<file path="config.mk">
export PLATFORM = asap7
export DESIGN_NAME = flowcontrol
export DESIGN_NICKNAME = d
export VERILOG_FILES = /design/src/rtl/flowcontrol.sv
export SDC_FILE = /design/constraint.sdc
export NUM_CORES = 1
export LEC_CHECK = 0
export BUFFER_PORTS_ARGS = -buffer_cell BUFx2_ASAP7_75t_R
export CAP_MARGIN = 20
export CORE_AREA = 2.5 2.5 6.6 6.8
export CORNER = TC
export CTS_CLUSTER_DIAMETER = 5
export CTS_CLUSTER_SIZE = 8
export DETAILED_ROUTE_END_ITERATION = 6
export DIE_AREA = 0 0 9.1 9.3
export PLACE_DENSITY = 0.39
export SLEW_MARGIN = 15
export SYNTH_ARGS = -nofsm -noshare
export SYNTH_HDL_FRONTEND = slang
export SYNTH_SLANG_ARGS = --single-unit
</file>
<file path="constraint.sdc">
# times in ps, capacitances in fF
create_clock -name clk -period 110 [get_ports clk]
set_input_delay 16.5 -clock clk [delete_from_list [all_inputs] [get_ports clk]]
set_output_delay 16.5 -clock clk [all_outputs]
set_load 2 [all_outputs]
</file>
<file path="src/rtl/flowcontrol.sv">
// -----------------------------------------------------------------------------
// flowcontrol
//
// Purpose:
//   Flow control for the five output directions of a router: North, East,
//   West, South and Local. Each direction is a separate channel with no link
//   to the others. An input FIFO may send toward direction X only when it
//   requests X (Xport) and the output FIFO of X can accept data (Xready_in).
//   No arbitration is done here. Each grant is decided separately.
//
// Configuration:
//   FLOWCONTROL_BYPASS_EN  undefined (default): each Xready_out comes from a
//                          register. It shows the inputs sampled at the
//                          previous rising clk edge, so latency is one cycle.
//                          While rst is high at an edge, all grants clear.
//                          defined: each Xready_out is combinational and
//                          equals ~rst & Xport & Xready_in. This mode has
//                          zero latency and no registers.
//
// Ports:
//   rst         in   synchronous active-high reset, sampled on rising clk
//   Xport       in   input FIFO requests a transfer toward direction X
//   Xready_in   in   output FIFO of direction X can accept data
//   Xready_out  out  input FIFO may send toward direction X
//   clk         in   rising-edge clock for all state
//   (X is one of N, E, W, S, L.)
// -----------------------------------------------------------------------------
module flowcontrol (
    input  logic rst,
    input  logic Nport,
    input  logic Eport,
    input  logic Wport,
    input  logic Sport,
    input  logic Lport,
    input  logic Lready_in,
    input  logic Nready_in,
    input  logic Eready_in,
    input  logic Wready_in,
    input  logic Sready_in,
    output logic Lready_out,
    output logic Nready_out,
    output logic Eready_out,
    output logic Wready_out,
    output logic Sready_out,
    input  logic clk
);

    localparam int NUM_DIRS = 5;

    // Bit positions of the packed direction vectors below.
    localparam int DIR_N = 0;
    localparam int DIR_E = 1;
    localparam int DIR_W = 2;
    localparam int DIR_S = 3;
    localparam int DIR_L = 4;

    logic [NUM_DIRS-1:0] port_req;   // requests, one bit per direction
    logic [NUM_DIRS-1:0] out_ready;  // downstream ready, one bit per direction
    logic [NUM_DIRS-1:0] grant;      // permission to send, one bit per direction

    assign port_req  = {Lport, Sport, Wport, Eport, Nport};
    assign out_ready = {Lready_in, Sready_in, Wready_in, Eready_in, Nready_in};

`ifdef FLOWCONTROL_BYPASS_EN
    // Combinational path. The clock is not needed in this mode.
    logic unused_clk;
    assign unused_clk = clk;

    assign grant = {NUM_DIRS{~rst}} & port_req & out_ready;
`else
    logic [NUM_DIRS-1:0] grant_q;

    // Each bit is a separate flop on its own request and ready input.
    // Reset has priority, so a grant that is active is cleared at the next edge.
    always_ff @(posedge clk) begin
        // NOTE: use non-blocking assignments for state so that every flop
        // samples values from before the edge. This way, evaluation order
        // does not affect the result.
        if (rst) begin
            grant_q <= '0;
        end else begin
            grant_q <= port_req & out_ready;
        end
    end

    assign grant = grant_q;
`endif

    assign Nready_out = grant[DIR_N];
    assign Eready_out = grant[DIR_E];
    assign Wready_out = grant[DIR_W];
    assign Sready_out = grant[DIR_S];
    assign Lready_out = grant[DIR_L];

endmodule

</file>
After elaboration in Yosys (flattened, before gate mapping)
Index checks and enable logic that the tools add are counted.
{"block": "totals", "output_inout_bits": 5, "word_cells": 2, "inputBits": 12, "regBits": 5}
{"block": "classes", "bitwise": 1}
{"op": "5-bit bitwise AND", "count": 1}

Logic depth before layout (Yosys ltp)
Gate-level depths: netlist of run 1.
{"block": "logic_depth", "depth_word": 1, "mapped_depth": 2, "ltp_nobuf": 2}

Least setup slack after synthesis of run 1
OpenSTA, ideal clock, no wires.
{"block": "synth_timing", "path_kind": "flip-flop to output port", "from": "reg grant_q[1], in the netlist grant[1]", "to": "out Eready_out", "slack_ps": 33.8, "required_ps": 93.5, "t_arrival_ps": 59.7, "path_buffers": 0, "path_stages_with_launch": 2, "cell_sequence": "DFFHQNx1 > INVx1"}
{"element": "from (decl)", "line_no": "71", "source": "logic [NUM_DIRS-1:0] grant_q;"}
{"element": "from (signal assigned)", "line_no": "82", "source": "grant_q <= port_req & out_ready;"}
{"element": "to (decl)", "line_no": "42", "source": "output logic Eready_out,"}
No word-level cell between the ends.

Final worst setup path of run 1
{"block": "layout_timing", "from": "reg grant_q[2], in the netlist grant[2]", "to": "out Wready_out"}
{"element": "to (decl)", "line_no": "43", "source": "output logic Wready_out,"}
No word-level cell between the ends.

==> impl_table.tex, run 1 <==
\begin{tabular}{lr}
\hline
Metric & Value \\
\hline
\multicolumn{2}{l}{\textbf{Clock network}} \\
\quad Post CTS Setup Buffer Count & 0 \\
\quad H-tree depth reported by CTS & 1 \\
\quad Maximum clock insertion buffer count & 2 \\
\quad CTS tree & done \\
\quad Sink count of the clock tree & 5 \\
\quad Clock transition time at the flip-flop clock pins of the worst setup and hold paths & 11 ps \\
\quad Clock root cell & BUFx2\_ASAP7\_75t\_R \\
\quad Total clock buffers created by CTS & 3 \\
\multicolumn{2}{l}{\textbf{Outcome}} \\
\quad Failing checks & negative setup slack \\
\quad Status & finished, violations left \\
\multicolumn{2}{l}{\textbf{Power and ir drop}} \\
\quad Portion of total power attributed to the clock network & 42.2\% \\
\quad Part of the total power dissipated in sequential elements & 42.4\% \\
\quad Maximum ir drop on the vdd rail & 4.22 mV \\
\quad Switching power summed over all nets & 28.0 µW \\
\quad Int Power & 106 µW \\
\quad Cell Pwr Density & 25100 mW/mm² \\
\quad Proportion of power drawn by combinational gates & 15.5\% \\
\quad Total power draw & 134 µW \\
\quad Sw Ratio & 20.8\% \\
\quad Static power due to leakage & 4.53 nW \\
\multicolumn{2}{l}{\textbf{Drt}} \\
\quad Vias & 237 \\
\quad Detailed-route vias per instance & 3.20 \\
\quad Count of routing violations after the opening detailed-route iteration & 0 \\
\quad First drt pass iteration count & 1 \\
\quad Post-route DRC & 0 \\
\quad Detail Route Antenna Nets & 0 \\
\quad Final routed wire length divided by cell count & 1.14 µm \\
\quad Post-detailed-routing wire length & 84 µm \\
\multicolumn{2}{l}{\textbf{Global routing}} \\
\quad Total track usage & 1.32\% \\
\quad Remaining Overflow, GRT & 0 \\
\quad Maximum number of pins on one net before global-route repair & 6 \\
\quad Global-route wire length before repair & 128 µm \\
\quad Number of global-route vias before repair & 271 \\
\multicolumn{2}{l}{\textbf{Critical path}} \\
\quad Type of destination of the critical path & output pin \\
\quad Critical Path Fanout Max & 1 \\
\quad Arrival time of data at the critical path endpoint & 112 ps \\
\quad Startpoint type of the worst setup path & flip-flop \\
\quad Setup CP Type & flip-flop to output pin \\
\quad Critical Path RT & 94 ps \\
\multicolumn{2}{l}{\textbf{Layout}} \\
\quad Final core utilization & 32.6\% \\
\quad Fraction of layout instances using a drive strength above 1 & 77.3\% \\
\quad Non-filler instance count after layout & 74 \\
\quad Largest register FFs & 5 \\
\quad Fin area & 5.35 µm² \\
\quad Footprint of the flip-flops and latches & 1.46 µm² \\
\quad Number of diodes & 0 \\
\quad Commonest cells after routing, fill and taps aside & BUFx2\_ASAP7\_75t\_R (23), INVx1\_ASAP7\_75t\_R (5), DFFHQNx1\_ASAP7\_75t\_R (5), BUFx3\_ASAP7\_75t\_R (5), AND3x2\_ASAP7\_75t\_R (4) \\
\quad Most common cell after layout, fill and taps aside & BUFx2\_ASAP7\_75t\_R \\
\quad Fillers & 86 \\
\quad Area of combinational cells with multiple inputs & 0.612 µm² \\
\quad Area growth, synth to finish & 127\% \\
\quad Final net count & 57 \\
\multicolumn{2}{l}{\textbf{Floorplanning}} \\
\quad Boundary Pins & 17 \\
\quad Overall die width & 9.10 µm \\
\quad Starting density of the core & 14.4\% \\
\quad Placeable core area & 16.4 µm² \\
\quad Die area & 84.6 µm² \\
\quad Die span in y & 9.30 µm \\
\quad Standard-cell rows & 15 \\
\multicolumn{2}{l}{\textbf{Yosys}} \\
\quad Yosys warnings & 1 \\
\quad Fraction of the yosys area taken by sequential cells & 61.7\% \\
\quad Net count after synthesis & 28 \\
\quad Cell types with the largest area share after synthesis & DFFHQNx1\_ASAP7\_75t\_R (62\%), AND3x2\_ASAP7\_75t\_R (17\%), INVx1\_ASAP7\_75t\_R (9.3\%) \\
\quad Mean cell area of the mapped netlist & 0.148 µm² \\
\quad Gate count of the mapped netlist & 16 \\
\quad Cell type contributing the most total cell area after synthesis & DFFHQNx1\_ASAP7\_75t\_R \\
\quad Mapped cell area & 2.36 µm² \\
\quad Post-synthesis register bit count & 5 \\
\quad Share of the synthesized area in the top cell type & 61.7\% \\
\quad Yosys cell types & 5 \\
\multicolumn{2}{l}{\textbf{Placed design}} \\
\quad Cell count after placement & 62 \\
\quad Buffers added on ports & 16 \\
\quad Minimum setup slack after placement & 15.0 ps \\
\quad RD Place Congestion & 0.433 \\
\quad Cell area after placement & 4.40 µm² \\
\multicolumn{2}{l}{\textbf{Timing}} \\
\quad Setup-failing EPs final & 5 \\
\quad Slew at the pin closest to its max-slew limit & 17.9 ps \\
\quad Final hold violations & 0 \\
\quad RSZ-0062 raised after global routing & true \\
\quad Final Max Slew Viols & 0 \\
\quad Clock period minus final worst setup slack & 129 ps \\
\quad Relative slew margins & 94.4\% \\
\quad Post-route setup TNS & -93.1 ps \\
\quad Final worst setup slack & -18.9 ps \\
\quad Final-layout worst hold slack & 9.22 ps \\
\quad Share of the cycle needed by the critical path after routing & 117\% \\
\quad Maximum clock frequency & 7.76 GHz \\
\multicolumn{2}{l}{\textbf{Hold path}} \\
\quad Class of the tightest hold or removal check & primary input to flip-flop \\
\multicolumn{2}{l}{\textbf{Job}} \\
\quad Max-capacitance violation count & 0 \\
\hline
\end{tabular}
power by group through the flow:
| stage | combinational (mW) | sequential, mW | clock, mW |
|---|---|---|---|
| after floorplan | 0.00586 | 0.0581 | 0 |
| after global placement | 0.0159 | 0.0582 | 0 |
| after detailed placement | 0.0160 | 0.0582 | 0 |
| after CTS | 0.0210 | 0.0569 | 0.0581 |
| after global routing | 0.0219 | 0.0569 | 0.0600 |
| final | 0.0208 | 0.0569 | 0.0566 |
kinds of logic (layout without fill, tap and decap cells):
kind of cell	count (synthesis)	after routing	share of synthesized area [%]
AND/OR/NAND/NOR	5	5	25.9
buffers and inverters	6	34	12.3
flip-flops	5	5	61.7
critical path, cell delays in order, from the launching register on:
cell and delay [ps]:
DFFHQNx1_ASAP7_75t_R 49, INVx1_ASAP7_75t_R 10, BUFx3_ASAP7_75t_R 19
synth_stat cells:
cell type / instances
INVx3_ASAP7_75t_R: 1
AND3x2_ASAP7_75t_R: 4
DFFHQNx1_ASAP7_75t_R: 5
AND3x4_ASAP7_75t_R: 1
INVx1_ASAP7_75t_R: 5
per-layer routing:
layer  up-vias  wire [µm]  track usage, %
M7           -          0               0
M6           0          0               0
M3          19         28            1.86
M5           0         10            1.72
M1         102          -               -
M2         105         28            2.21
M4          11         15           0.943
worst paths after layout:
| kind | endpoint | cells after the start | from |
|---|---|---|---|
| worst max-delay path | Wready_out | 2 | grant[2] |
| worst min-delay path | grant[2] | 2 | Wport |
cell type report:
type                            instances  share of cell area [%]
Clock buffer                            4                    5.45
Inverter                                6                    5.45
Multi-Input combinational cell          5                    11.4
Sequential cell                         5                    27.2
Tap cell                               30                    16.3
Timing Repair Buffer                   24                    34.1
timing repair:
action,CTS,global route
pin swaps,0,0
hold endpoints to repair,4,0
resized for setup,5,0
hold buffers,8,0
endpoints found under the setup margin,5,5
No activity file was read; power rests on OpenSTA's default activity.
==> run 2, diff against run 1 <==
- SETUP_SLACK_MARGIN: not set -> 30.0
- clock period: 110 -> 160 ps (I/O delays scaled with it)
==> impl_table.tex, run 2 (synthesized netlist as in run 1, its figures left out) <==
\begin{tabular}{lr}
\hline
Metric & Value \\
\hline
\multicolumn{2}{l}{\textbf{Power and ir drop}} \\
\quad Static power due to leakage & 3.84 nW (-15\%) \\
\quad Cell Pwr Density & 18700 mW/mm² (-25\%) \\
\quad Total power draw & 89.3 µW (-34\%) \\
\quad Maximum ir drop on the vdd rail & 2.91 mV (-31\%) \\
\multicolumn{2}{l}{\textbf{Global routing}} \\
\quad Remaining Overflow, GRT & 0 (unchanged) \\
\quad Maximum number of pins on one net before global-route repair & 6 (unchanged) \\
\quad Total track usage & 1.21\% (-0.11 points) \\
\quad Global-route wire length before repair & 113 µm (-12\%) \\
\quad Number of global-route vias before repair & 220 (-19\%) \\
\multicolumn{2}{l}{\textbf{Timing}} \\
\quad Relative slew margins & 94.3\% (-0.12 points) \\
\quad Clock period minus final worst setup slack & 136 ps \\
\quad Maximum clock frequency & 7.34 GHz \\
\quad RSZ-0062 raised after global routing & true \\
\quad Setup-failing EPs final & 0 (-5) \\
\quad Final Max Slew Viols & 0 (unchanged) \\
\quad Final hold violations & 0 (unchanged) \\
\quad Share of the cycle needed by the critical path after routing & 85.2\% \\
\quad Slew at the pin closest to its max-slew limit & 18.3 ps (+0.382 ps) \\
\quad Post-route setup TNS & 0 ps (+93.1 ps) \\
\quad Final worst setup slack & 23.7 ps (+42.6 ps) \\
\multicolumn{2}{l}{\textbf{Clock network}} \\
\quad Clock transition time at the flip-flop clock pins of the worst setup and hold paths & 12 ps (about the same) \\
\quad Post CTS Setup Buffer Count & 0 (unchanged) \\
\quad Sink count of the clock tree & 5 (unchanged) \\
\quad Clock root cell & BUFx2\_ASAP7\_75t\_R \\
\quad Total clock buffers created by CTS & 3 (unchanged) \\
\quad CTS tree & done \\
\quad Maximum clock insertion buffer count & 2 (unchanged) \\
\quad H-tree depth reported by CTS & 1 (unchanged) \\
\multicolumn{2}{l}{\textbf{Job}} \\
\quad Max-capacitance violation count & 0 (unchanged) \\
\multicolumn{2}{l}{\textbf{Critical path}} \\
\quad Startpoint type of the worst setup path & flip-flop \\
\quad Critical Path Fanout Max & 1 (unchanged) \\
\quad Critical Path RT & 136 ps (+43 ps) \\
\quad Setup CP Type & flip-flop to output pin \\
\quad Type of destination of the critical path & output pin \\
\quad Arrival time of data at the critical path endpoint & 112 ps (about the same) \\
\multicolumn{2}{l}{\textbf{Hold path}} \\
\quad Class of the tightest hold or removal check & primary input to flip-flop \\
\quad Worst-case hold path end point & grant[4] \\
\quad Number of cells on the worst hold path & 2 (unchanged) \\
\quad Startpoint of the lowest-slack hold path & Lport \\
\multicolumn{2}{l}{\textbf{Floorplanning}} \\
\quad Die area & 84.6 µm² (unchanged) \\
\quad Boundary Pins & 17 (unchanged) \\
\quad Starting density of the core & 14.4\% (unchanged) \\
\quad Standard-cell rows & 15 (unchanged) \\
\quad Overall die width & 9.10 µm (unchanged) \\
\quad Die span in y & 9.30 µm (unchanged) \\
\quad Placeable core area & 16.4 µm² (unchanged) \\
\multicolumn{2}{l}{\textbf{Layout}} \\
\quad Number of diodes & 0 (unchanged) \\
\quad Area growth, synth to finish & 102\% \\
\quad Fraction of layout instances using a drive strength above 1 & 72.2\% (-5.1 points) \\
\quad Largest register FFs & 5 (unchanged) \\
\quad Final core utilization & 29.1\% (-3.6 points) \\
\quad Final net count & 49 (-14\%) \\
\quad Most common cell after layout, fill and taps aside & BUFx2\_ASAP7\_75t\_R \\
\quad Commonest cells after routing, fill and taps aside & BUFx2\_ASAP7\_75t\_R (15), INVx1\_ASAP7\_75t\_R (5), DFFHQNx1\_ASAP7\_75t\_R (5), BUFx3\_ASAP7\_75t\_R (5), AND3x2\_ASAP7\_75t\_R (4) \\
\multicolumn{2}{l}{\textbf{Drt}} \\
\quad Final routed wire length divided by cell count & 1.18 µm (+4.1\%) \\
\quad Count of routing violations after the opening detailed-route iteration & 0 (unchanged) \\
\quad First drt pass iteration count & 1 (unchanged) \\
\quad Post-route DRC & 0 (unchanged) \\
\quad Vias & 206 (-13\%) \\
\quad Detailed-route vias per instance & 3.12 (-2.5\%) \\
\quad Wire length on M2 & 27 µm (-3.6\%) \\
\quad Post-detailed-routing wire length & 78 µm (-7.1\%) \\
\quad Detail Route Antenna Nets & 0 (unchanged) \\
\quad Top routing layer used & M5 \\
\quad M3 routed wirelength & 23 µm (-18\%) \\
\quad WL M4 & 14 µm (-6.7\%) \\
\multicolumn{2}{l}{\textbf{Placed design}} \\
\quad RD Place Congestion & 0.433 (unchanged) \\
\quad Minimum setup slack after placement & 57.5 ps (+42.4 ps) \\
\quad Buffers added on ports & 16 (unchanged) \\
\multicolumn{2}{l}{\textbf{Outcome}} \\
\quad Status & finished, final reports clean \\
\hline
\end{tabular}
## run 2: worst max path at each step
stage / start / end / cells after the start / slack (ps)
6_report: grant[1] / Eready_out / 2 / 24
5_1_grt: grant[2] / Wready_out / 2 / 18
4_1_cts: grant[1] / Eready_out / 2 / 22
3_5_place_dp: rst / grant[0] / 3 / 57
3_3_place_gp: rst / grant[0] / 3 / 59
2_1_floorplan: grant[1] / Eready_out / 1 / 76
## run 2: worst max-delay path: stages, from the launching register on
cell and delay, ps:
DFFHQNx1_ASAP7_75t_R 49, INVx1_ASAP7_75t_R 9, BUFx3_ASAP7_75t_R 19
## run 2: per-layer routing
layer | vias to the layer above | track usage (%)
M7 | - | 0
M6 | 0 | 0
M5 | 0 | 1.86
M4 | 13 | 0.794
M3 | 17 | 1.57
M2 | 90 | 2.00
M1 | 86 | -
## run 2: what timing repair did
| action | CTS | global route |
|---|---|---|
| hold endpoints to repair | 0 | 0 |
| endpoints found under the setup margin | 5 | 5 |
| resized for setup | 5 | 0 |
| hold buffers | 0 | 0 |
## run 2: layout make-up
cell class	count	area, µm²
Sequential cell	5	1.46
Inverter	6	0.292
Clock buffer	4	0.292
Fill cell	86	11.6
Tap cell	30	0.875
Multi-Input combinational cell	5	0.612
Timing Repair Buffer	16	1.24
## run 2: stage by stage
| step | cells | instance area, µm² | hold WS (ps) |
|---|---|---|---|
| 6_report | 66 | 4.77 | 6.25 |
| 5_1_grt | 66 | 4.77 | 5.37 |
| 4_1_cts | 66 | 4.77 | 5.80 |
| 3_5_place_dp | 62 | 4.40 | 44.5 |
| 3_3_place_gp | 62 | 4.40 | 44.3 |
| 2_1_floorplan | 16 | 2.36 | 27.1 |
## run 2: where the power goes
part / leakage [nW] / internal, mW / switching (mW)
clock: 0.273 / 0.0250 / 0.0138
sequential: 1.12 / 0.0387 / 0.000391
combinational: 2.45 / 0.00721 / 0.00413
total: 3.84 / 0.0709 / 0.0184
==> run 3, diff against run 2 <==
- ABC_AREA: not set -> 1
- CTS_CLUSTER_DIAMETER: 5 -> 20
- PLACE_DENSITY: 0.39 -> 0.48
==> impl_table.tex, run 3 <==
\begin{tabular}{lr}
\hline
Metric & Value \\
\hline
\multicolumn{2}{l}{\textbf{Clock network}} \\
\quad Clock transition time at the flip-flop clock pins of the worst setup and hold paths & 12 ps (about the same) \\
\quad Maximum clock insertion buffer count & 2 (unchanged) \\
\quad CTS tree & done \\
\quad Total clock buffers created by CTS & 3 (unchanged) \\
\quad Clock root cell & BUFx2\_ASAP7\_75t\_R \\
\quad Sink count of the clock tree & 5 (unchanged) \\
\quad Post CTS Setup Buffer Count & 0 (unchanged) \\
\quad H-tree depth reported by CTS & 1 (unchanged) \\
\multicolumn{2}{l}{\textbf{Layout}} \\
\quad Number of diodes & 0 (unchanged) \\
\quad Largest register FFs & 5 (unchanged) \\
\quad Non-filler instance count after layout & 70 (+6.1\%) \\
\quad Fraction of layout instances using a drive strength above 1 & 62.5\% (-9.7 points) \\
\quad Area growth, synth to finish & 69.0\% \\
\quad Footprint of the flip-flops and latches & 1.46 µm² (unchanged) \\
\quad Fin area & 5.25 µm² (+10\%) \\
\quad Most common cell after layout, fill and taps aside & BUFx2\_ASAP7\_75t\_R \\
\quad Area of combinational cells with multiple inputs & 1.17 µm² (+90\%) \\
\quad Fillers & 95 (+10\%) \\
\quad Final net count & 53 (+8.2\%) \\
\multicolumn{2}{l}{\textbf{Critical path}} \\
\quad Total stage count of the critical path & 2 (unchanged) \\
\quad Startpoint type of the worst setup path & flip-flop \\
\quad Arrival time of data at the critical path endpoint & 113 ps (about the same) \\
\quad Critical Path RT & 136 ps (about the same) \\
\quad Critical Path Sink & Wready\_out \\
\quad Highest-delay cell along the critical path & DFFHQNx1\_ASAP7\_75t\_R \\
\quad Worst setup startpoint & grant[2] \\
\quad Type of destination of the critical path & output pin \\
\quad Critical Path Fanout Max & 1 (unchanged) \\
\quad Largest stage delay, worst path & 49 ps (about the same) \\
\quad Category of cells accounting for the largest share of critical-path delay & flip-flops \\
\quad Ordered list of cells on the worst path & INVx1, BUFx3 \\
\quad WP buf/inv & 2 (unchanged) \\
\quad Setup CP Type & flip-flop to output pin \\
\multicolumn{2}{l}{\textbf{Yosys}} \\
\quad Fraction of the yosys area taken by sequential cells & 46.9\% (-15 points) \\
\quad Yosys cell types & 5 (unchanged) \\
\quad Most used flip-flop cell after synthesis & DFFHQNx1\_ASAP7\_75t\_R \\
\quad Largest family of logic cells by synthesized area & simple AND/OR/NAND/NOR gates \\
\quad Compound-Gate Fraction of Synth Area & 0\% (unchanged) \\
\quad Simple logic cell fraction of the synthesized area & 37.6\% (+12 points) \\
\quad Post-synth ARST share & 0\% (unchanged) \\
\quad Cell types with the largest area share after synthesis & DFFHQNx1\_ASAP7\_75t\_R (47\%), NOR2x2\_ASAP7\_75t\_R (23\%), NAND2x1\_ASAP7\_75t\_R (14\%) \\
\quad Cell type contributing the most total cell area after synthesis & DFFHQNx1\_ASAP7\_75t\_R \\
\quad Gate count of the mapped netlist & 21 (+5) \\
\quad Yosys warnings & 1 (unchanged) \\
\quad Fraction of synthesized cell area in xor and xnor cells & 0\% (unchanged) \\
\quad Mapped cell area & 3.11 µm² (+31\%) \\
\quad Mean cell area of the mapped netlist & 0.148 µm² (+0.19\%) \\
\quad Post-synthesis register bit count & 5 (unchanged) \\
\quad Most common library cells after synthesis & DFFHQNx1\_ASAP7\_75t\_R (5), INVx1\_ASAP7\_75t\_R (5), NAND2x1\_ASAP7\_75t\_R (5), NOR2x2\_ASAP7\_75t\_R (5), BUFx12f\_ASAP7\_75t\_R (1) \\
\quad Share of the synthesized area in the top cell type & 46.9\% (-15 points) \\
\quad Adder-Cell Fraction of Synth Area & 0\% (unchanged) \\
\quad Net count after synthesis & 33 (+18\%) \\
\multicolumn{2}{l}{\textbf{Timing}} \\
\quad Post-route setup TNS & 0 ps (unchanged) \\
\quad Final Max Slew Viols & 0 (unchanged) \\
\quad Final-layout worst hold slack & 10.6 ps (+4.32 ps) \\
\quad RSZ-0062 raised after global routing & true \\
\quad Clock period minus final worst setup slack & 137 ps (+0.620 ps) \\
\quad Final hold violations & 0 (unchanged) \\
\quad Maximum clock frequency & 7.30 GHz (-0.45\%) \\
\quad Slew at the pin closest to its max-slew limit & 49.4 ps (+31.1 ps) \\
\quad Setup-failing EPs final & 0 (unchanged) \\
\quad Relative slew margins & 84.6\% (-9.7 points) \\
\quad Share of the cycle needed by the critical path after routing & 85.6\% (+0.39 points) \\
\multicolumn{2}{l}{\textbf{Global routing}} \\
\quad M4 capacity usage during global routing & 1.44\% (+0.65 points) \\
\quad M2 track demand over resource in global routing & 1.40\% (-0.60 points) \\
\quad Number of global-route vias before repair & 228 (+3.6\%) \\
\quad Most used routing layer & M5 \\
\quad Remaining Overflow, GRT & 0 (unchanged) \\
\quad Maximum number of pins on one net before global-route repair & 6 (unchanged) \\
\quad Global-route wire length before repair & 110 µm (-2.7\%) \\
\quad Total track usage & 1.21\% (about the same) \\
\quad GR Layer Usage M3 & 1.36\% (-0.21 points) \\
\multicolumn{2}{l}{\textbf{Job}} \\
\quad Max-capacitance violation count & 0 (unchanged) \\
\multicolumn{2}{l}{\textbf{Floorplanning}} \\
\quad Die area & 84.6 µm² (unchanged) \\
\quad Overall die width & 9.10 µm (unchanged) \\
\quad Boundary Pins & 17 (unchanged) \\
\quad Die span in y & 9.30 µm (unchanged) \\
\quad Starting density of the core & 18.9\% (+4.5 points) \\
\quad Standard-cell rows & 15 (unchanged) \\
\quad Placeable core area & 16.4 µm² (unchanged) \\
\multicolumn{2}{l}{\textbf{Power and ir drop}} \\
\quad Static power due to leakage & 3.94 nW (+2.5\%) \\
\quad Total power draw & 92.4 µW (+3.5\%) \\
\quad Maximum ir drop on the vdd rail & 2.85 mV (-2.1\%) \\
\quad Cell Pwr Density & 17600 mW/mm² (-6.0\%) \\
\multicolumn{2}{l}{\textbf{Drt}} \\
\quad Post-detailed-routing wire length & 73 µm (-6.4\%) \\
\quad Detailed-route vias per instance & 2.77 (-11\%) \\
\quad Final routed wire length divided by cell count & 1.04 µm (-12\%) \\
\quad Vias & 194 (-5.8\%) \\
\quad First drt pass iteration count & 2 (+1) \\
\quad Post-route DRC & 0 (unchanged) \\
\quad Count of routing violations after the opening detailed-route iteration & 1 (+1) \\
\quad Detail Route Antenna Nets & 0 (unchanged) \\
\multicolumn{2}{l}{\textbf{Placed design}} \\
\quad Cell count after placement & 66 (+6.5\%) \\
\quad RD Place Congestion & 0.438 (+1.1\%) \\
\quad Buffers added on ports & 16 (unchanged) \\
\quad Cell area after placement & 4.88 µm² (+11\%) \\
\quad Detailed placement HPWL & 69.3 µm \\
\multicolumn{2}{l}{\textbf{Hold path}} \\
\quad Class of the tightest hold or removal check & primary input to flip-flop \\
\multicolumn{2}{l}{\textbf{Outcome}} \\
\quad Status & finished, final reports clean \\
\hline
\end{tabular}
run 3: cell count changes in the layout (fill, tap and decap cells not counted), sizes merged:
| cell | previous run | this run |
|---|---|---|
| NOR2 | 0 | 5 |
| NAND2 | 0 | 5 |
| INV | 6 | 5 |
| AND3 | 5 | 0 |
run 3: cells by family after synthesis:
kind of cell,count (synthesis)
flip-flops,5
buffers and inverters,6
AND/OR/NAND/NOR,10
run 3: stage by stage:
| step | setup WS, ps | utilization (%) |
|---|---|---|
| floorplan | 76.3 | - |
| global placement | 60.2 | 29.8 |
| CTS | 21.3 | 32.0 |
| detailed placement | 59.4 | 29.8 |
| global route | 18.8 | 32.0 |
| finish | 23.1 | 32.0 |
run 3: worst min-delay path by stage:
stage | start | end | slack, ps | cells after the start
after detailed placement | Wready_in | grant[2] | 49 | 3
after global routing | Lready_in | grant[4] | 10 | 3
after floorplan | Nready_in | grant[0] | 31 | 2
after CTS | Eready_in | grant[1] | 11 | 3
final | Eready_in | grant[1] | 11 | 3
after global placement | Wready_in | grant[2] | 49 | 3
run 3: what timing repair did:
item                                    4_1_cts  5_1_grt
hold endpoints to repair                      0        0
hold buffers                                  0        0
resized for setup                             5        0
cloned                                        0        0
endpoints found under the setup margin        5        5
run 3: area by class of cell:
| cell class | count | area share, % |
|---|---|---|
| multi-input cells | 10 | 22.2 |
| repair buffers | 16 | 23.6 |
| clock buffers | 4 | 5.56 |
| flip-flops and latches | 5 | 27.8 |
| well taps | 30 | 16.7 |
| inverters | 5 | 4.17 |
run 3: per-layer routing:
metal / routed length [µm] / part of all wire, %
M5: 13 / 18
M3: 21 / 29
M4: 21 / 29
M2: 16 / 22
M6: 0 / 0
M7: 0 / 0
run 3: power breakdown:
group          switching (mW)  total, mW  internal [mW]  leakage [nW]
Clock                  0.0145     0.0395         0.0250         0.273
Combinational         0.00682     0.0139        0.00704          2.54
Sequential           0.000379     0.0391         0.0387          1.12
Total                  0.0217     0.0924         0.0707          3.94
